$ cat config.mk
export PLATFORM = ihp-sg13g2
export DESIGN_NAME = itch_encoder
export DESIGN_NICKNAME = d
export VERILOG_FILES = /design/src/rtl/itch_encoder.sv
export SDC_FILE = /design/constraint.sdc
export NUM_CORES = 1
export LEC_CHECK = 0
export ABC_CLOCK_PERIOD_IN_PS = 1500
export BUFFER_PORTS_ARGS = -buffer_cell sg13g2_buf_4
export CORE_ASPECT_RATIO = 1.25
export CORE_UTILIZATION = 58
export CTS_CLUSTER_DIAMETER = 150
export DETAILED_ROUTE_END_ITERATION = 8
export PLACE_DENSITY = 0.84
export SKIP_CTS_REPAIR_TIMING = 1
export SLEW_MARGIN = 20
export SYNTH_ARGS = -nofsm -noshare
export SYNTH_HDL_FRONTEND = slang
export SYNTH_SLANG_ARGS = --single-unit
$ cat constraint.sdc
create_clock -name clk -period 1.5 [get_ports clk]
set_input_delay 0.3 -clock clk [delete_from_list [all_inputs] [get_ports clk]]
set_output_delay 0.3 -clock clk [all_outputs]
set_load 0.05 [all_outputs]
$ cat src/rtl/itch_encoder.sv
// ITCH-style frame encoder: turns book_msg_t events into 64-bit Avalon-ST frames
// with a synthesized locate/tracking/timestamp header. One message in flight at a time.
package itch_pkg;
  typedef enum logic [2:0] {
    MSG_ADD     = 3'd0,
    MSG_CANCEL  = 3'd1,
    MSG_EXEC    = 3'd2,
    MSG_REPLACE = 3'd3,
    MSG_TRADE   = 3'd4
  } msg_type_e;

  typedef enum logic {
    SIDE_BID = 1'b0,
    SIDE_ASK = 1'b1
  } side_e;

  typedef struct packed {
    msg_type_e   mtype;
    side_e       side;
    logic [31:0] order_id;
    logic [31:0] price_tick;
    logic [31:0] qty;
  } book_msg_t;
endpackage

module itch_encoder
  import itch_pkg::*;
#(
  parameter int unsigned STREAM_W     = 64,
  parameter logic [15:0] STOCK_LOCATE = 16'h0001,
  parameter logic [63:0] STOCK_SYM    = 64'h5445_5354_2020_2020
) (
  input  logic                clk,
  input  logic                rst_n,
  input  logic                in_valid,
  output logic                in_ready,
  input  book_msg_t           in_msg,
  output logic                m_valid,
  input  logic                m_ready,
  output logic [STREAM_W-1:0] m_data,
  output logic                m_sop,
  output logic                m_eop,
  output logic [2:0]          m_empty,
  output logic                drop_pulse
);

  localparam int FrameBits = 320;

  typedef enum logic {StIdle, StSend} state_e;

  state_e      state_q, state_d;
  book_msg_t   msg_q;
  logic [47:0] ts_cnt_q, ts_q;
  logic [15:0] trk_cnt_q, trk_q;
  logic [31:0] match_cnt_q, match_q;
  logic [2:0]  word_idx_q;
  logic        drop_q;

  logic           accept, type_ok, last_word;
  logic [2:0]     nwords, empty_cnt;
  logic [143:0]   hdr;
  logic [FrameBits-1:0] frame_be;

  assign accept    = in_valid && (state_q == StIdle);
  assign type_ok   = in_msg.mtype inside {MSG_ADD, MSG_CANCEL, MSG_EXEC};
  assign last_word = (word_idx_q == nwords - 3'd1);

  always_comb begin
    state_d  = state_q;
    in_ready = 1'b0;
    m_valid  = 1'b0;
    unique case (state_q)
      StIdle: begin
        in_ready = 1'b1;
        if (in_valid && type_ok) state_d = StSend;
      end
      StSend: begin
        m_valid = 1'b1;
        if (m_ready && last_word) state_d = StIdle;
      end
    endcase
  end

  // Whole frame as a big-endian byte string, left-justified; byte k sits at bits 319-8k.
  assign hdr = {STOCK_LOCATE, trk_q, ts_q, 32'h0, msg_q.order_id};

  always_comb begin
    nwords    = 3'd3;
    empty_cnt = 3'd4;
    frame_be  = '0;
    unique case (msg_q.mtype)
      MSG_ADD: begin
        nwords    = 3'd5;
        empty_cnt = 3'd3;
        frame_be  = {8'h24, 8'h41, hdr, (msg_q.side == SIDE_BID) ? 8'h42 : 8'h53,
                     msg_q.qty, STOCK_SYM, msg_q.price_tick, 24'h0};
      end
      MSG_EXEC: begin
        nwords    = 3'd4;
        empty_cnt = 3'd0;
        frame_be  = {8'h1F, 8'h45, hdr, msg_q.qty, 32'h0, match_q, 64'h0};
      end
      default: begin
        frame_be  = {8'h13, 8'h44, hdr, 160'h0};
      end
    endcase
  end

  always_comb begin
    m_data  = '0;
    m_sop   = 1'b0;
    m_eop   = 1'b0;
    m_empty = 3'd0;
    if (state_q == StSend) begin
      for (int l = 0; l < 8; l++) begin
        m_data[8*l +: 8] = frame_be[FrameBits - 1 - 64*int'(word_idx_q) - 8*l -: 8];
      end
      m_sop   = (word_idx_q == 3'd0);
      m_eop   = last_word;
      m_empty = last_word ? empty_cnt : 3'd0;
    end
  end

  assign drop_pulse = drop_q;

  always_ff @(posedge clk or negedge rst_n) begin
    if (!rst_n) begin
      state_q     <= StIdle;
      msg_q       <= '0;
      ts_cnt_q    <= '0;
      ts_q        <= '0;
      trk_cnt_q   <= '0;
      trk_q       <= '0;
      match_cnt_q <= '0;
      match_q     <= '0;
      word_idx_q  <= '0;
      drop_q      <= 1'b0;
    end else begin
      state_q  <= state_d;
      ts_cnt_q <= ts_cnt_q + 48'd1;
      drop_q   <= accept && !type_ok;
      if (accept && type_ok) begin
        msg_q      <= in_msg;
        ts_q       <= ts_cnt_q;
        trk_q      <= trk_cnt_q;
        trk_cnt_q  <= trk_cnt_q + 16'd1;
        word_idx_q <= 3'd0;
        if (in_msg.mtype == MSG_EXEC) begin
          match_q     <= match_cnt_q;
          match_cnt_q <= match_cnt_q + 32'd1;
        end
      end else if (m_valid && m_ready) begin
        word_idx_q <= word_idx_q + 3'd1;
      end
    end
  end

endmodule

$ cat ihp-sg13g2_excerpts/config.mk
# Excerpt of ihp-sg13g2/config.mk
# The design's config.mk overrides what is set with ?=.
export DONT_USE_CELLS += \
sg13g2_lgcp_1 \
sg13g2_sighold \
sg13g2_slgcp_1 \
sg13g2_dfrbp_2
export CORE_MARGIN ?= 17.5
export PLACE_DENSITY ?= 0.65
export MIN_ROUTING_LAYER    ?= Metal2
export MAX_ROUTING_LAYER    ?= Metal5
$ cat ihp-sg13g2_excerpts/tech.lef
# Excerpt of ihp-sg13g2/lef/sg13g2_tech.lef
LAYER Metal1
  TYPE ROUTING ;
  DIRECTION HORIZONTAL ;
  PITCH 0.42 ;
  WIDTH 0.16 ;
END Metal1
LAYER Metal2
  TYPE ROUTING ;
  DIRECTION VERTICAL ;
  PITCH 0.48 ;
  WIDTH 0.20 ;
END Metal2
LAYER Metal3
  TYPE ROUTING ;
  DIRECTION HORIZONTAL ;
  PITCH 0.42 ;
  WIDTH 0.20 ;
END Metal3
LAYER Metal4
  TYPE ROUTING ;
  DIRECTION VERTICAL ;
  PITCH 0.48 ;
  WIDTH 0.20 ;
END Metal4
LAYER Metal5
  TYPE ROUTING ;
  DIRECTION HORIZONTAL ;
  PITCH 0.42 ;
  WIDTH 0.20 ;
END Metal5
# Excerpt of ihp-sg13g2/lef/sg13g2_stdcell.lef
SITE CoreSite
  CLASS CORE ;
  SIZE 0.48 BY 3.78 ;
END CoreSite
$ cat ihp-sg13g2_excerpts/setRC.tcl
# Excerpt of ihp-sg13g2/setRC.tcl
# Resistance in kohm and capacitance in pF, per um of wire. Final timing uses extracted values instead.
set_layer_rc -layer Metal2 -resistance 2.53519E-03 -capacitance 1.69121E-04
set_layer_rc -layer Metal3 -resistance 1.54329E-03 -capacitance 1.82832E-04
set_layer_rc -layer Metal4 -resistance 6.31424E-04 -capacitance 1.66454E-04
set_layer_rc -layer Metal5 -resistance 6.84051E-04 -capacitance 8.57431E-05
set_wire_rc -signal -resistance 2.07259E-03 -capacitance 1.73072E-04
set_wire_rc -clock -resistance 2.48603E-03 -capacitance 1.44812E-04
$ cat ihp-sg13g2_excerpts/cells.lib
/* Parts of the Liberty data used for synthesis and timing (excerpt, values as in the source). It
   holds, for a selection of cell families, the type with the most total area after synthesis of the
   first run. Some cells of the worst setup path after synthesis of the first run are included. Some
   of that path's arcs have their delay table, in full. Where several tables fit an arc's edges, the
   slowest sets its delay; tables that set no delay on this path are left out. Everything else is
   left out. */
/* ihp-sg13g2/lib/sg13g2_stdcell_typ_1p20V_25C.lib */
library (sg13g2_stdcell_typ_1p20V_25C) {
  delay_model : table_lookup;
  capacitive_load_unit (1,pf);
  leakage_power_unit : "1pW";
  time_unit : "1ns";
  voltage_unit : "1V";
  nom_temperature : 25;
  nom_voltage : 1.2;
  operating_conditions (sg13g2_stdcell_typ_1p20V_25C) {
    process : 1;
    temperature : 25;
    voltage : 1.2;
  }
  lu_table_template (TIMING_DELAY_7x7ds1) {
    variable_1 : input_net_transition;
    variable_2 : total_output_net_capacitance;
  }
  cell (sg13g2_a21oi_1) {
    area : 9.072;
    cell_leakage_power : 114.477;
    pin (Y) {
      direction : "output";
      function : "!((A1*A2)+B1)";
    }
    pin (A1) {
      direction : "input";
      capacitance : 0.00301392;
    }
    pin (A2) {
      direction : "input";
      capacitance : 0.00304949;
    }
    pin (B1) {
      direction : "input";
      capacitance : 0.00287829;
    }
  }
  cell (sg13g2_buf_1) {
    area : 7.2576;
    pin (X) {
      direction : "output";
      function : "A";
      timing () {
        related_pin : "A";
        timing_sense : positive_unate;
        timing_type : combinational;
        cell_rise (TIMING_DELAY_7x7ds1) {
          index_1 ("0.0186, 0.0966, 0.174, 0.3294, 0.6408, 1.263, 2.5074");
          index_2 ("0.001, 0.0234, 0.039, 0.0648, 0.108, 0.18, 0.3");
          values ( \
            "0.0497009, 0.115315, 0.158891, 0.230819, 0.350969, 0.551218, 0.884669", \
            "0.0829743, 0.149228, 0.192875, 0.26469, 0.385024, 0.585176, 0.91895", \
            "0.103788, 0.170779, 0.214343, 0.286279, 0.406452, 0.606907, 0.940268", \
            "0.132908, 0.202704, 0.246186, 0.317797, 0.437829, 0.63809, 0.971759", \
            "0.172056, 0.249008, 0.292117, 0.363637, 0.483223, 0.683356, 1.01661", \
            "0.224761, 0.315172, 0.358203, 0.429152, 0.5489, 0.747993, 1.08054", \
            "0.295565, 0.406667, 0.45348, 0.525325, 0.64542, 0.845755, 1.1786" \
          );
        }
      }
    }
    pin (A) {
      direction : "input";
      capacitance : 0.00226339;
    }
  }
  cell (sg13g2_dfrbpq_1) {
    area : 48.9888;
    cell_leakage_power : 510.516;
    pin (Q) {
      direction : "output";
      function : "IQ";
    }
    pin (CLK) {
      direction : "input";
      capacitance : 0.00276968;
    }
    pin (D) {
      direction : "input";
      capacitance : 0.00141962;
    }
    pin (RESET_B) {
      direction : "input";
      capacitance : 0.00508666;
    }
    ff (IQ,IQN) {
      clear : "RESET_B'";
      clocked_on : "CLK";
      next_state : "D";
    }
  }
  cell (sg13g2_mux2_1) {
    area : 18.144;
    cell_leakage_power : 246.339;
    pin (X) {
      direction : "output";
      function : "(!S*A0)+(S*A1)";
    }
    pin (A0) {
      direction : "input";
      capacitance : 0.00278055;
    }
    pin (A1) {
      direction : "input";
      capacitance : 0.00288461;
    }
    pin (S) {
      direction : "input";
      capacitance : 0.00505031;
    }
  }
  cell (sg13g2_nand2_1) {
    area : 7.2576;
    cell_leakage_power : 81.2456;
    pin (Y) {
      direction : "output";
      function : "!(A*B)";
    }
    pin (A) {
      direction : "input";
      capacitance : 0.00288593;
    }
    pin (B) {
      direction : "input";
      capacitance : 0.00297812;
    }
  }
  cell (sg13g2_o21ai_1) {
    area : 9.072;
    pin (Y) {
      direction : "output";
      function : "!((A1+A2)*B1)";
      timing () {
        related_pin : "B1";
        timing_sense : negative_unate;
        timing_type : combinational;
        when : "(!A1 * A2)";
        cell_rise (TIMING_DELAY_7x7ds1) {
          index_1 ("0.0186, 0.0966, 0.174, 0.3294, 0.6408, 1.263, 2.5074");
          index_2 ("0.001, 0.0234, 0.039, 0.0648, 0.108, 0.18, 0.3");
          values ( \
            "0.0262113, 0.103863, 0.156151, 0.242507, 0.386914, 0.627693, 1.0289", \
            "0.049992, 0.147256, 0.200681, 0.287231, 0.43188, 0.672791, 1.0747", \
            "0.0625123, 0.18345, 0.241251, 0.329751, 0.474512, 0.715363, 1.11694", \
            "0.0802571, 0.241576, 0.311932, 0.411152, 0.56194, 0.803997, 1.20556", \
            "0.103777, 0.328262, 0.421662, 0.547293, 0.722422, 0.979961, 1.38616", \
            "0.13537, 0.446501, 0.576663, 0.744918, 0.972709, 1.28196, 1.72688", \
            "0.176977, 0.604649, 0.788552, 1.02673, 1.33513, 1.7471, 2.29607" \
          );
        }
      }
    }
    pin (A1) {
      direction : "input";
      capacitance : 0.00337155;
    }
    pin (A2) {
      direction : "input";
      capacitance : 0.0033406;
    }
    pin (B1) {
      direction : "input";
      capacitance : 0.00320963;
    }
  }
  cell (sg13g2_or3_1) {
    area : 12.7008;
    pin (X) {
      direction : "output";
      function : "(A+B+C)";
      timing () {
        related_pin : "C";
        timing_sense : positive_unate;
        timing_type : combinational;
        cell_fall (TIMING_DELAY_7x7ds1) {
          index_1 ("0.0186, 0.0966, 0.174, 0.3294, 0.6408, 1.263, 2.5074");
          index_2 ("0.001, 0.0234, 0.039, 0.0648, 0.108, 0.18, 0.3");
          values ( \
            "0.11264, 0.18736, 0.225768, 0.284654, 0.381402, 0.541525, 0.807811", \
            "0.141305, 0.216676, 0.254781, 0.314059, 0.410709, 0.570823, 0.837259", \
            "0.164365, 0.241043, 0.27962, 0.339115, 0.436031, 0.596188, 0.862563", \
            "0.199386, 0.278259, 0.316905, 0.37684, 0.474305, 0.634851, 0.901166", \
            "0.247848, 0.333104, 0.372336, 0.432446, 0.529649, 0.690653, 0.957826", \
            "0.310212, 0.407046, 0.448191, 0.509213, 0.606431, 0.766258, 1.0334", \
            "0.393843, 0.510343, 0.555991, 0.619816, 0.718433, 0.879112, 1.14576" \
          );
        }
      }
    }
    pin (A) {
      direction : "input";
      capacitance : 0.00259423;
    }
    pin (B) {
      direction : "input";
      capacitance : 0.00252763;
    }
    pin (C) {
      direction : "input";
      capacitance : 0.00240308;
    }
  }
  cell (sg13g2_xnor2_1) {
    area : 14.5152;
    cell_leakage_power : 194.767;
    pin (Y) {
      direction : "output";
      function : "!(A^B)";
    }
    pin (A) {
      direction : "input";
      capacitance : 0.00562179;
    }
    pin (B) {
      direction : "input";
      capacitance : 0.00508831;
    }
  }
}
# After elaboration in Yosys (flattened, before gate mapping)
# Index checks and enable logic that the tools add are counted.
[word_totals] register_bits=297 latch_bits=0 ram_bits=0 romBits=0 input_bits=104 wordCells=69 mem_count=0
[classes] addsub=13 mul=0 div_mod_pow=0 n_lt_le_gt_ge=0 n_eq_ne=4 shifts=8 n_mux=16 bitwise=1 reduce_logical=13
[ops] cell="327-bit by 32-bit indexed part select with 8-bit output" n=6
[ops] cell="318-bit one-hot mux with 2 select lines" n=1
[ops] cell="327-bit by 10-bit indexed part select with 8-bit output" n=1
[ops] cell="327-bit by 11-bit indexed part select with 8-bit output" n=1
[ops] cell="64-bit 2-to-1 mux" n=1
[ops] cell="48-bit by 1-bit adder with 48-bit output (second input constant)" n=1
[ops] cell="10-bit by 7-bit subtractor with 11-bit output (second input constant)" n=4
[ops] cell="32-bit by 1-bit adder with 32-bit output (second input constant)" n=1
[ops] cell="10-bit by 6-bit subtractor with 11-bit output (second input constant)" n=2
[ops] cell="16-bit by 1-bit adder with 16-bit output (second input constant)" n=1
[ops] cell="3-bit 2-to-1 mux" n=4
[ops] cell="3-bit one-hot mux with 2 select lines" n=2
[ops] cell="10-bit by 5-bit subtractor with 11-bit output (second input constant)" n=1
[ops] cell="9-bit by 9-bit subtractor with 10-bit output (first input constant)" n=1
[ops] cell="3-bit zero test" n=3
[ops] cell="3-bit by 2-bit == test with 1-bit output (second input constant)" n=2
[ops] cell="1-bit logical AND" n=6
[ops] cell="1-bit 2-to-1 mux" n=6
[ops] cell="5-bit 2-to-1 mux" n=1
[ops] cell="3-bit by 1-bit adder with 3-bit output (second input constant)" n=1
[ops] cell="3-bit by 1-bit == test with 1-bit output (second input constant)" n=1
[ops] cell="3-bit == test" n=1
[ops] cell="3-bit nonzero test" n=1
[ops] cell="3-bit by 1-bit subtractor with 3-bit output (second input constant)" n=1
[ops] cell="other kinds (5)" n=5

# Depth between registers and ports, before layout
# Gate-level depths: netlist of the first run.
[logic_depth] ltp_word=7 ltp_mapped=9 depth_no_buf=5

# Worst setup path before layout of the first run
# OpenSTA, ideal clock, no wires.
[synth_timing] path_type="reg2out" start="register msg_q[97] (netlist name)" end="output port m_empty[1]" t_arrival_ns=1.408 path_slack_ns=-0.208 stages_incl_launch_ff=8 path_buffers=2 path_cell_list="dfrbpq_1 > or3_1 > buf_1 > or3_1 > o21ai_1 > nand2_1 > nor2_1 > buf_1"
[synth_via] elab_chain_cells=6 elab_cells_between_ends=8 classes_between="add/sub (1); eq/ne (2); mux (4); reduce/logical (1)"
[synth_rtl] element="from (decl)" line_no="52" text="book_msg_t msg_q;"
[synth_rtl] element="from (signal assigned)" line_no="143" text="msg_q <= in_msg;"
[synth_rtl] element="3-bit by 2-bit == test with 1-bit output / 3-bit zero test (equally long branches)" line_no="91" text="unique case (msg_q.mtype)"
[synth_rtl] element="3-bit one-hot mux with 2 select lines" line_no="91"
[synth_rtl] element="3-bit by 1-bit subtractor with 3-bit output" line_no="66" text="assign last_word = (word_idx_q == nwords - 3'd1);"
[synth_rtl] element="3-bit == test" line_no="66"
[synth_rtl] element="3-bit 2-to-1 mux *" line_no="120" text="m_empty = last_word ? empty_cnt : 3'd0;"
[synth_rtl] element="3-bit 2-to-1 mux *" line_no="114" text="if (state_q == StSend) begin"
[synth_rtl] element="to (decl)" line_no="43" text="output logic [2:0] m_empty,"
# Every way passes the cells marked *; elsewhere a longest branch is shown, timed or not.

# Worst setup path in the final report of the first run
[layout_timing] start="register word_idx_q[0]" end="output port m_data[39]"
[layout_via] elab_chain_cells=4
[layout_rtl] element="from (decl)" line_no="56" text="logic [2:0] word_idx_q;"
[layout_rtl] element="from (signal assigned)" line_no="153" text="word_idx_q <= word_idx_q + 3'd1;"
[layout_rtl] element="9-bit by 9-bit subtractor with 10-bit output" line_no="116" text="m_data[8*l +: 8] = frame_be[FrameBits - 1 - 64*int'(word_idx_q) - 8*l -: 8];"
[layout_rtl] element="10-bit by 7-bit subtractor with 11-bit output" line_no="116"
[layout_rtl] element="327-bit by 32-bit indexed part select with 8-bit output" line_no="116"
[layout_rtl] element="64-bit 2-to-1 mux" line_no="114"
[layout_rtl] element="to (decl)" line_no="40" text="output logic [STREAM_W-1:0] m_data,"
# Every way passes these cells.

# Cells and area after synthesis of the first run, for the excerpt's cell types
[synth_cell_usage] lib_cell="dfrbpq_1" n=297 total_area_um2=14549.7
[synth_cell_usage] lib_cell="mux2_1" n=203 total_area_um2=3683.2
[synth_cell_usage] lib_cell="xnor2_1" n=71 total_area_um2=1030.6
[synth_cell_usage] lib_cell="nand2_1" n=73 total_area_um2=529.8
[synth_cell_usage] lib_cell="a21oi_1" n=52 total_area_um2=471.7
[synth_cell_usage] lib_cell="buf_1" n=52 total_area_um2=377.4
[synth_cell_usage] lib_cell="o21ai_1" n=29 total_area_um2=263.1
[synth_cell_usage] lib_cell="or3_1" n=5 total_area_um2=63.5
[synth_cell_usage] lib_cell="types not in the excerpt (27)" n=386 total_area_um2=4084.4
[synth_cell_usage] lib_cell="all cells" n=1168 total_area_um2=25053.4

# Slew, load and delay along the worst setup path after synthesis of the first run
# OpenSTA, ideal clock, no wires.
[synth_launch] path_type="reg2out" launch_clock_arrival_ns=0.0000
[synth_arcs] lib_cell="dfrbpq_1" pins="CLK to Q" edge_in_out="rise to fall" input_transition_ns=0.0000 fanout=6 load_cap_pF=0.0170 cell_delay_ns=0.1844 t_out_ns=0.1844
[synth_arcs] lib_cell="or3_1" pins="A to X" edge_in_out="fall to fall" input_transition_ns=0.0603 fanout=1 load_cap_pF=0.0022 cell_delay_ns=0.1515 t_out_ns=0.3359
[synth_arcs] lib_cell="buf_1" pins="A to X" edge_in_out="fall to fall" input_transition_ns=0.0322 fanout=9 load_cap_pF=0.0283 cell_delay_ns=0.1248 t_out_ns=0.4608
[synth_arcs] lib_cell="or3_1" pins="C to X" edge_in_out="fall to fall" input_transition_ns=0.0945 fanout=1 load_cap_pF=0.0031 cell_delay_ns=0.1477 t_out_ns=0.6084
[synth_arcs] lib_cell="o21ai_1" pins="B1 to Y" edge_in_out="fall to rise" input_transition_ns=0.0352 fanout=2 load_cap_pF=0.0062 cell_delay_ns=0.0502 t_out_ns=0.6587
[synth_arcs] lib_cell="nand2_1" pins="B to Y" edge_in_out="rise to fall" input_transition_ns=0.0992 fanout=3 load_cap_pF=0.0085 cell_delay_ns=0.0957 t_out_ns=0.7543
[synth_arcs] lib_cell="nor2_1" pins="B to Y" edge_in_out="fall to rise" input_transition_ns=0.0765 fanout=2 load_cap_pF=0.0523 cell_delay_ns=0.3608 t_out_ns=1.1152
[synth_arcs] lib_cell="buf_1" pins="A to X" edge_in_out="rise to rise" input_transition_ns=0.4395 fanout=1 load_cap_pF=0.0500 cell_delay_ns=0.2929 t_out_ns=1.4081
[synth_capture] t_arrival_ns=1.4081 required_time_ns=1.2000 path_slack_ns=-0.2081

==> metrics.cfg, run 1 <==
[grt]
overflow=0
track_usage=0.1161
grt_pass1_vias=10454
grt_pass1_wl_mm=79.50
grt_max_degree=9
antenna_found_initial=0

[synthesis]
ys_ff_latch=297
synth_cell_types=35
synth_nets=1272
avgSynthCellArea_um2=21.45
syn_area_um2=25060
seq_area_frac_synth=0.5807
syn_inst=1168
synth-main-ff-cell=dfrbpq_1
synth_warnings=1

[pwr]
ir_drop_uv=15490
leakage_uw=0.9917
finalPower_uw=28930
powerDensity_nw_per_um2=889.4

[timing]
final.setup_skew_ns=0.009465
worst_slack_ns=-0.3173
worst_slew_pin_slew_ns=0.4241
max_slew_margin=0.8309
setup_viol=68
finalHoldViolations=0
drv_slew=0
drv_fanout=0
hold_ws_ns=0.1632
clock.fmax_mhz=550.3
final.period_utilization=1.212
finalCriticalPeriod_ns=1.817
rsz0062_at_grt=true

[floorplanning]
io_pins=176
die_w_um=220.9
row_count=61
nWellTaps=0
initial_utilization=0.5865
fp.dieH_um=267.4
coreArea_um2=42720
die_area_um2=59060

[placement]
routabilityCongestion=0.5236
dp_cells=1454
post-dp-hpwl_mm=40.67
port_buffers=175

[worst_setup_path]
cp_slowest_cell=dfrbpq_2
critPathMaxStageDelay_ns=0.22
cp-end-kind=output pin
worstPathRequired_ns=1.20
path_class=reg -> out
path_buf_inv=3
path_cells=or2_2, buf_1, o21ai_1, nand2_2, buf_1, o21ai_1, buf_4
crit_fanout=5
crit_family=buffers and inverters
arrival_ns=1.52
crit_path_start_kind=flip-flop

[drt]
vias=10701
metal4WireLength_mm=2.966
via_per_inst=6.935
route.detailed.drc=0
wl_per_cell_um=36.31
firstDrtPassIters=5
metal2_length_mm=30.73
drt_iter0_markers=757
ant_nets=0
metal3_length_mm=22.32
drt-total-wl_mm=56.03

[outcome]
outcome=complete, but fails checks
violations=negative setup slack

[cells_and_area]
nNetsFinal=1645
final_cell_mix=288 x dfrbpq_1, 203 x mux2_1, 135 x buf_4, 134 x buf_1, 101 x buf_8
fin_cells=1543
area_growth_pct=29.83
drive_gt1_frac=0.2897
n_antenna_cell=0
final_common_cell=dfrbpq_1

[run]
maxCapViolCount=0

[clock_network]
cts-root-buf=buf_8
insertion_delay_ns=0.30
cts_tree=built
numCtsBuffers=47
htree_levels=3
clockBufferDepth=3
cts.sinks=297
clk_pin_slew_ns=0.03

[hold_path]
hold_path.class=in -> reg

[stage by stage]
| stage | util | setup slack (ns) | cell area [um2] | TNS (ns) |
|---|---|---|---|---|
| global route | 0.7614 | -0.3888 | 32530 | -22.35 |
| detailed placement | 0.6762 | -0.07760 | 28890 | -1.245 |
| finish | 0.7614 | -0.3173 | 32530 | -16.42 |
| global placement | 0.6762 | -0.05496 | 28890 | -0.2849 |
| CTS | 0.7248 | -0.4442 | 30970 | -24.24 |
| floorplan | - | -0.05990 | 25250 | -0.7139 |
[synthesized netlist by cell type, types with 4 or more instances]
cell type  number  area [um2]
dfrbpq_1      297       14550
mux2_1        203        3683
nand2_1        73       529.8
xnor2_1        71        1031
a21oi_1        52       471.7
buf_1          52       377.4
a22oi_1        43       466.5
nand3_1        43       390.1
nor2_1         41       297.6
and2_1         37       335.7
buf_2          32       290.3
o21ai_1        29       263.1
nand4_1        28       304.8
xor2_1         28       406.4
a221oi_1       24       348.4
inv_1          19       103.4
nor3_1         16       145.2
nand2b_1       13       117.9
and4_1         12       174.2
nor4_1          9       97.98
and3_1          8       101.6
buf_4           5       72.58
or2_1           5       45.36
or3_1           5       63.50
nor2b_1         4       36.29
nor4_2          4       87.09
[registers in the layout, summed over array words and instances, names as in the netlist]
name	flops
ts_q	48
trk_q	16
hdr	32
msg_q	68
ts_cnt_q	48
match_q	32
state_q	1
match_cnt_q	32
trk_cnt_q	16
drop_pulse	1
word_idx_q	3
[cell type report]
class                           instances  area [um2]
Clock inverter                          1       5.443
Sequential cell                       297       14570
Clock buffer                           50        2072
Multi-Input combinational cell        760        9996
Inverter                               19       107.1
Fill cell                            1438       10190
Timing Repair Buffer                  416        5782
[where the power goes]
group          switching, uW  total [uW]  internal [uW]
Sequential               975       14000          13000
Combinational           4150        8290           4140
Clock                   2260        6660           4400
[routing by layer]
layer   vias to the layer above  GRT usage  share of wire
Metal2                     5146     0.3025           0.55
Metal5                        -          0        0.00027
Metal1                     5141          -              -
Metal4                        5   0.005519          0.053
Metal3                      409     0.1690           0.40
[path summary, 6_finish.rpt]
check	cells past startpoint	slack (ns)	startpoint	to
min reg2reg	1	0.28	match_cnt_q[31]$_DFFE_PN0P_	match_cnt_q[31]$_DFFE_PN0P_
min	3	0.16	in_msg[58]	msg_q[58]$_DFFE_PN0P_
min in group asynchronous	1	0.24	rst_n	trk_cnt_q[14]$_DFFE_PN0P_
max in group asynchronous	4	0.72	rst_n	match_q[5]$_DFFE_PN0P_
max reg2reg	5	0.07	ts_cnt_q[3]$_DFF_PN0_	ts_cnt_q[14]$_DFF_PN0_
max	7	-0.32	word_idx_q[0]$_DFFE_PN0P_	m_data[39]
[cell families after synthesis]
family,synth area share
AOI/OAI and AO/OA,0.06396
xor gates and xnor gates,0.05736
buffers and inverters,0.03737
muxes,0.1478
DFF,0.5807
and+or+nand+nor,0.1128
[worst reg2reg max path, stage by stage, from the launching register on]
cell	delay, ns
dfrbpq_1	0.21
nand4_1	0.18
buf_1	0.17
nor4_1	0.39
nand3_1	0.23
xnor2_1	0.13
Note: power is estimated with default switching activity, not from simulation.
==> run 2: changes to the inputs <==
--- a/config.mk
+++ b/config.mk
@@ -11,4 +11,5 @@
 export CORE_UTILIZATION = 58
 export CTS_CLUSTER_DIAMETER = 150
+export CTS_CLUSTER_SIZE = 7
 export DETAILED_ROUTE_END_ITERATION = 8
 export PLACE_DENSITY = 0.84
==> constraint.sdc (replaced) <==
create_clock -name clk -period 1.5 [get_ports clk]
set_input_delay 0.075 -clock clk [delete_from_list [all_inputs] [get_ports clk]]
set_output_delay 0.075 -clock clk [all_outputs]
set_load 0.05 [all_outputs]
==> run 2 against run 1 <==
Net effect:
- the flow still finishes with violations (negative setup slack)
- maximum frequency increased by 8.4%
- first-iteration DRC count increased by 38%
- routed wire length grew 14%
- hold slack got worse by 0.14 ns
- largest cell class unchanged
- largest power group unchanged
==> metrics.cfg, run 2 (same netlist as run 1, synthesis figures left out) <==
[cells_and_area]
n_antenna_cell=0  ; unchanged
largest_register_ffs=68  ; unchanged
postLayoutCoreUtil=0.8050  ; +0.04362
final_common_cell=dfrbpq_1
reg_top3=msg_q x68, ts_cnt_q x48, ts_q x48
fillers=1214  ; -16%
area_growth_pct=37.27
drive_gt1_frac=0.2745  ; -0.01519
largest_register=msg_q
final_cell_mix=291 x dfrbpq_1, 203 x mux2_1, 133 x buf_1, 131 x buf_4, 103 x buf_8
nNetsFinal=1732  ; +5.3%

[timing]
drv_slew=0  ; unchanged
worst_slack_ns=-0.1766  ; +0.1407 ns
worst_slew_pin_slew_ns=0.4103  ; -0.01382 ns
final.setup_skew_ns=0.01030  ; +0.0008309 ns
rsz0062_at_grt=true
max_slew_margin=0.8364  ; +0.005513
final.period_utilization=1.118  ; -0.09378
clock.fmax_mhz=596.4  ; +8.4%
finalHoldViolations=0  ; unchanged
setup_viol=71  ; +4.4%
finalCriticalPeriod_ns=1.677  ; -0.1407 ns
drv_fanout=0  ; unchanged

[grt]
grt_pass1_vias=10364  ; -0.86%
grt_pass1_wl_mm=76.64  ; -3.6%
antenna_found_initial=0  ; unchanged
overflow=0  ; unchanged
grt_max_degree=9  ; unchanged
track_usage=0.1118  ; -0.004312

[clock_network]
htree_levels=3  ; unchanged
cts-root-buf=buf_8
insertion_delay_ns=0.32  ; +0.02 ns
cts_tree=built
clockBufferDepth=3  ; unchanged
clk_pin_slew_ns=0.03  ; about the same
cts.sinks=297  ; unchanged
numCtsBuffers=52  ; +11%

[floorplanning]
nWellTaps=0  ; unchanged
coreArea_um2=42720  ; unchanged
die_w_um=220.9  ; unchanged
die_area_um2=59060  ; unchanged
initial_utilization=0.5865  ; unchanged
fp.dieH_um=267.4  ; unchanged
row_count=61  ; unchanged
io_pins=176  ; unchanged

[drt]
metal3_length_mm=24.08  ; +7.9%
drt_iter0_markers=1047  ; +38%
firstDrtPassIters=5  ; unchanged
vias=11766  ; +10%
via_per_inst=7.210  ; +4.0%
metal2_length_mm=34.40  ; +12%
metal4WireLength_mm=5.278  ; +78%
ant_nets=0  ; unchanged
wl_per_cell_um=39.09  ; +7.7%
route.detailed.drc=0  ; unchanged
drt-total-wl_mm=63.80  ; +14%

[worst_setup_path]
path_class=reg -> out
arrival_ns=1.60  ; +0.08 ns
cp_slowest_cell=nor3_1
path_buf_inv=2  ; -1
setup.worst_path.start=msg_q[99]$_DFFE_PN0P_
crit_path_start_kind=flip-flop
crit_family=simple AND/OR/NAND/NOR gates
crit_fanout=5  ; unchanged
worstPathRequired_ns=1.42  ; +0.22 ns
r2r-start=ts_cnt_q[1]$_DFF_PN0_
path_cells=buf_1, nor3_1, and2_2, a22oi_1, or2_1, nand4_1, buf_4
critPathMaxStageDelay_ns=0.29  ; +0.07 ns
cp-end-kind=output pin

[pwr]
leakage_uw=0.9379  ; -5.4%
ir_drop_uv=21310  ; +38%
powerDensity_nw_per_um2=881.2  ; -0.93%
finalPower_uw=30310  ; +4.7%

[placement]
routabilityCongestion=0.5455  ; +4.2%
port_buffers=175  ; unchanged
post-dp-hpwl_mm=38.79  ; -4.6%

[run]
maxCapViolCount=0  ; unchanged

[outcome]
violations=negative setup slack
outcome=complete, but fails checks

[hold_path]
worstHoldStart=in_msg[99]
hold_path.class=in -> reg

## run 2: cell count changes in the layout (fill, tap and decap cells not counted), sizes merged
cell	delta
dlygate4sd3	+101
buf	-12
## run 2: worst paths after layout
kind                                          endpoint  cells past startpoint  slack [ns]
setup / recovery                            m_data[32]                      7       -0.18
hold / removal                    drop_pulse$_DFF_PN0_                      3        0.03
setup reg to reg                ts_cnt_q[21]$_DFF_PN0_                      7       -0.06
hold reg to reg            match_cnt_q[31]$_DFFE_PN0P_                      1        0.28
max in group asynchronous          hdr[19]$_DFFE_PN0P_                      5        0.48
min in group asynchronous      match_q[22]$_DFFE_PN0P_                      2        0.39
## run 2: layout make-up
type / instances / area (um2) / area share
Clock buffer: 57 / 2390 / 0.06948
Clock inverter: 1 / 10.89 / 0.0003165
Inverter: 19 / 110.7 / 0.003218
Multi-Input combinational cell: 760 / 10050 / 0.2923
Sequential cell: 297 / 14560 / 0.4234
Timing Repair Buffer: 498 / 7268 / 0.2113
## run 2: where the power goes
group          total (uW)  internal, uW  switching [uW]
logic                8690          4260            4430
registers           14000         13000            1020
clock network        7600          5070            2530
total               30300         22300            7980
## run 2: metal layers
layer / part of all wire / vias up / GRT usage
Metal4: 0.083 / 10 / 0.004648
Metal2: 0.54 / 5718 / 0.2879
Metal5: 0.00056 / - / 0
Metal3: 0.38 / 717 / 0.1659
Metal1: - / 5321 / -
## run 2: per-stage QoR
stage	TNS (ns)	cells	cell area, um2	hold slack [ns]	setup slack (ns)
finish	-5.972	1632	34390	0.02765	-0.1766
floorplan	0	1168	25060	0.1706	0.01687
CTS	-14.67	1486	30630	-0.07970	-0.3145
detailed placement	0	1428	28220	0.2698	0.06579
global placement	0	1428	28220	0.2682	0.1029
global route	-12.17	1632	34390	0.009787	-0.2456
## run 2: worst register-to-register path, stage by stage (launching register included)
cell	delay (ns)
dfrbpq_1	0.27
nand4_1	0.20
nor3_2	0.15
buf_1	0.18
nand3_1	0.14
buf_4	0.13
nor3_1	0.18
xor2_1	0.18
==> run 3: changes to the inputs <==
- CORE_MARGIN: default -> 24
==> run 3 against run 2 <==
Net effect:
- the flow still finishes with violations (negative setup slack)
- sequential power hardly changed
- total power is 2.6% higher
- clock power is 2% higher
- core utilization is 1.8 points higher
- critical path type unchanged
==> metrics.cfg, run 3 (same netlist as run 1, synthesis figures left out) <==
[clock_network]
cts-root-buf=buf_8
cts_tree=built
numCtsBuffers=52  ; unchanged
cts.sinks=297  ; unchanged
insertion_delay_ns=0.33  ; about the same
htree_levels=3  ; unchanged
clk_pin_slew_ns=0.03  ; about the same
clockBufferDepth=3  ; unchanged

[floorplanning]
nWellTaps=0  ; unchanged
io_pins=176  ; unchanged
initial_utilization=0.5947  ; +0.008234
row_count=60  ; -1.6%
fp.dieH_um=280.4  ; +4.9%
coreArea_um2=42130  ; -1.4%
die_area_um2=65580  ; +11%
die_w_um=233.9  ; +5.9%

[cells_and_area]
area_growth_pct=38.46
largest_register=msg_q
drive_gt1_frac=0.2559  ; -0.01861
final_common_cell=dfrbpq_1
largest_register_ffs=68  ; unchanged
multiInputGateArea_um2=9936  ; -1.2%
final_cell_mix=290 x dfrbpq_1, 203 x mux2_1, 155 x buf_1, 123 x buf_4, 104 x buf_8
reg_top3=msg_q x68, ts_cnt_q x48, ts_q x48
nNetsFinal=1753  ; +1.2%
n_antenna_cell=0  ; unchanged
final_area_um2=34690  ; +0.87%
postLayoutCoreUtil=0.8234  ; +0.01841
fillers=1107  ; -8.8%
seq_area_um2=14560  ; about the same

[timing]
hold_ws_ns=0.03383  ; +0.006186 ns
worst_slack_ns=-0.2063  ; -0.02968 ns
finalHoldViolations=0  ; unchanged
worst_slew_pin_slew_ns=0.3749  ; -0.03541 ns
final.setup_skew_ns=0.01622  ; +0.005928 ns
final.period_utilization=1.138  ; +0.01979
setup_viol=88  ; +24%
drv_slew=0  ; unchanged
clock.fmax_mhz=586.1  ; -1.7%
drv_fanout=0  ; unchanged
finalCriticalPeriod_ns=1.706  ; +0.02968 ns
rsz0062_at_grt=true
max_slew_margin=0.8505  ; +0.01412

[grt]
grt_max_degree=9  ; unchanged
track_usage=0.1074  ; -0.004347
grt_pass1_vias=10430  ; +0.64%
overflow=0  ; unchanged
antenna_found_initial=0  ; unchanged
grt_pass1_wl_mm=80.14  ; +4.6%

[worst_setup_path]
path_buf_inv=2  ; unchanged
cp_common_cell=buf_8
crit_family=simple AND/OR/NAND/NOR gates
path_cells=buf_8, or3_1, and3_2, a21o_1, o21ai_1, nand3_1, buf_8
crit_path_start_kind=flip-flop
arrival_ns=1.63  ; +0.03 ns
worstPathRequired_ns=1.42  ; about the same
path_class=reg -> out
critPathMaxStageDelay_ns=0.23  ; -0.06 ns
cp-end-kind=output pin
crit_fanout=4  ; -1
cp_slowest_cell=nand3_1

[outcome]
violations=negative setup slack
outcome=complete, but fails checks

[placement]
routabilityCongestion=0.5333  ; -2.2%
port_buffers=175  ; unchanged
post-place-ws_ns=-0.1714  ; -0.2371 ns
post-dp-hpwl_mm=41.11  ; +6.0%
post_dp_cell_area_um2=28490  ; +0.95%

[pwr]
ir_drop_uv=26050  ; +22%
finalPower_uw=31090  ; +2.6%
leakage_uw=0.8970  ; -4.4%
powerDensity_nw_per_um2=896.2  ; +1.7%

[drt]
route.detailed.drc=0  ; unchanged
via_per_inst=7.646  ; +6.1%
metal3_length_mm=25.53  ; +6.0%
wl_per_cell_um=43.85  ; +12%
drt-total-wl_mm=72.49  ; +14%
drt_iter0_markers=1263  ; +21%
vias=12639  ; +7.4%
ant_nets=0  ; unchanged
metal2_length_mm=36.61  ; +6.4%
metal4WireLength_mm=10.26  ; +94%
firstDrtPassIters=5  ; unchanged

[hold_path]
hold_path.class=in -> reg

[run]
maxCapViolCount=0  ; unchanged

==> run 3: layout make-up <==
type | count | share of cell area
Clock buffer | 57 | 0.06888
Clock inverter | 1 | 0.0003138
Multi-Input combinational cell | 760 | 0.2864
Timing Repair Buffer | 519 | 0.2214
Sequential cell | 297 | 0.4198
Inverter | 19 | 0.003243
==> run 3: final timing paths <==
| check | startpoint | endpoint | slack, ns | cells after the start |
|---|---|---|---|---|
| max | word_idx_q[2]$_DFFE_PN0P_ | m_data[36] | -0.21 | 7 |
| min | in_valid | drop_pulse$_DFF_PN0_ | 0.03 | 3 |
| max reg2reg | ts_cnt_q[0]$_DFF_PN0_ | ts_cnt_q[21]$_DFF_PN0_ | -0.16 | 8 |
| min reg2reg | match_cnt_q[27]$_DFFE_PN0P_ | match_cnt_q[27]$_DFFE_PN0P_ | 0.29 | 1 |
| max in group asynchronous | rst_n | msg_q[5]$_DFFE_PN0P_ | 0.73 | 5 |
| min in group asynchronous | rst_n | match_cnt_q[27]$_DFFE_PN0P_ | 0.09 | 2 |
==> run 3: per-layer routing <==
metal | up-vias | GRT usage | part of all wire
Metal2 | 6176 | 0.2906 | 0.51
Metal5 | - | 0 | 0.0012
Metal3 | 1087 | 0.1512 | 0.35
Metal1 | 5352 | - | -
Metal4 | 24 | 0.004025 | 0.14
==> run 3: tightest hold or removal path, delay by kind of cell <==
family	cells	cell delay, ns
buffers and inverters	1	0.07
and+or+nand+nor	2	0.17
==> run 3: through the flow <==
stage / std cells / TNS (ns)
after global routing: 1653 / -14.07
after detailed placement: 1449 / -3.811
after CTS: 1507 / -19.93
final: 1653 / -7.525
after global placement: 1446 / 0
after floorplan: 1168 / 0
==> run 3: power by group <==
part,switching [uW],internal (uW)
clock,2670,5070
combinational,4600,4680
sequential,1060,13000
total,8340,22800
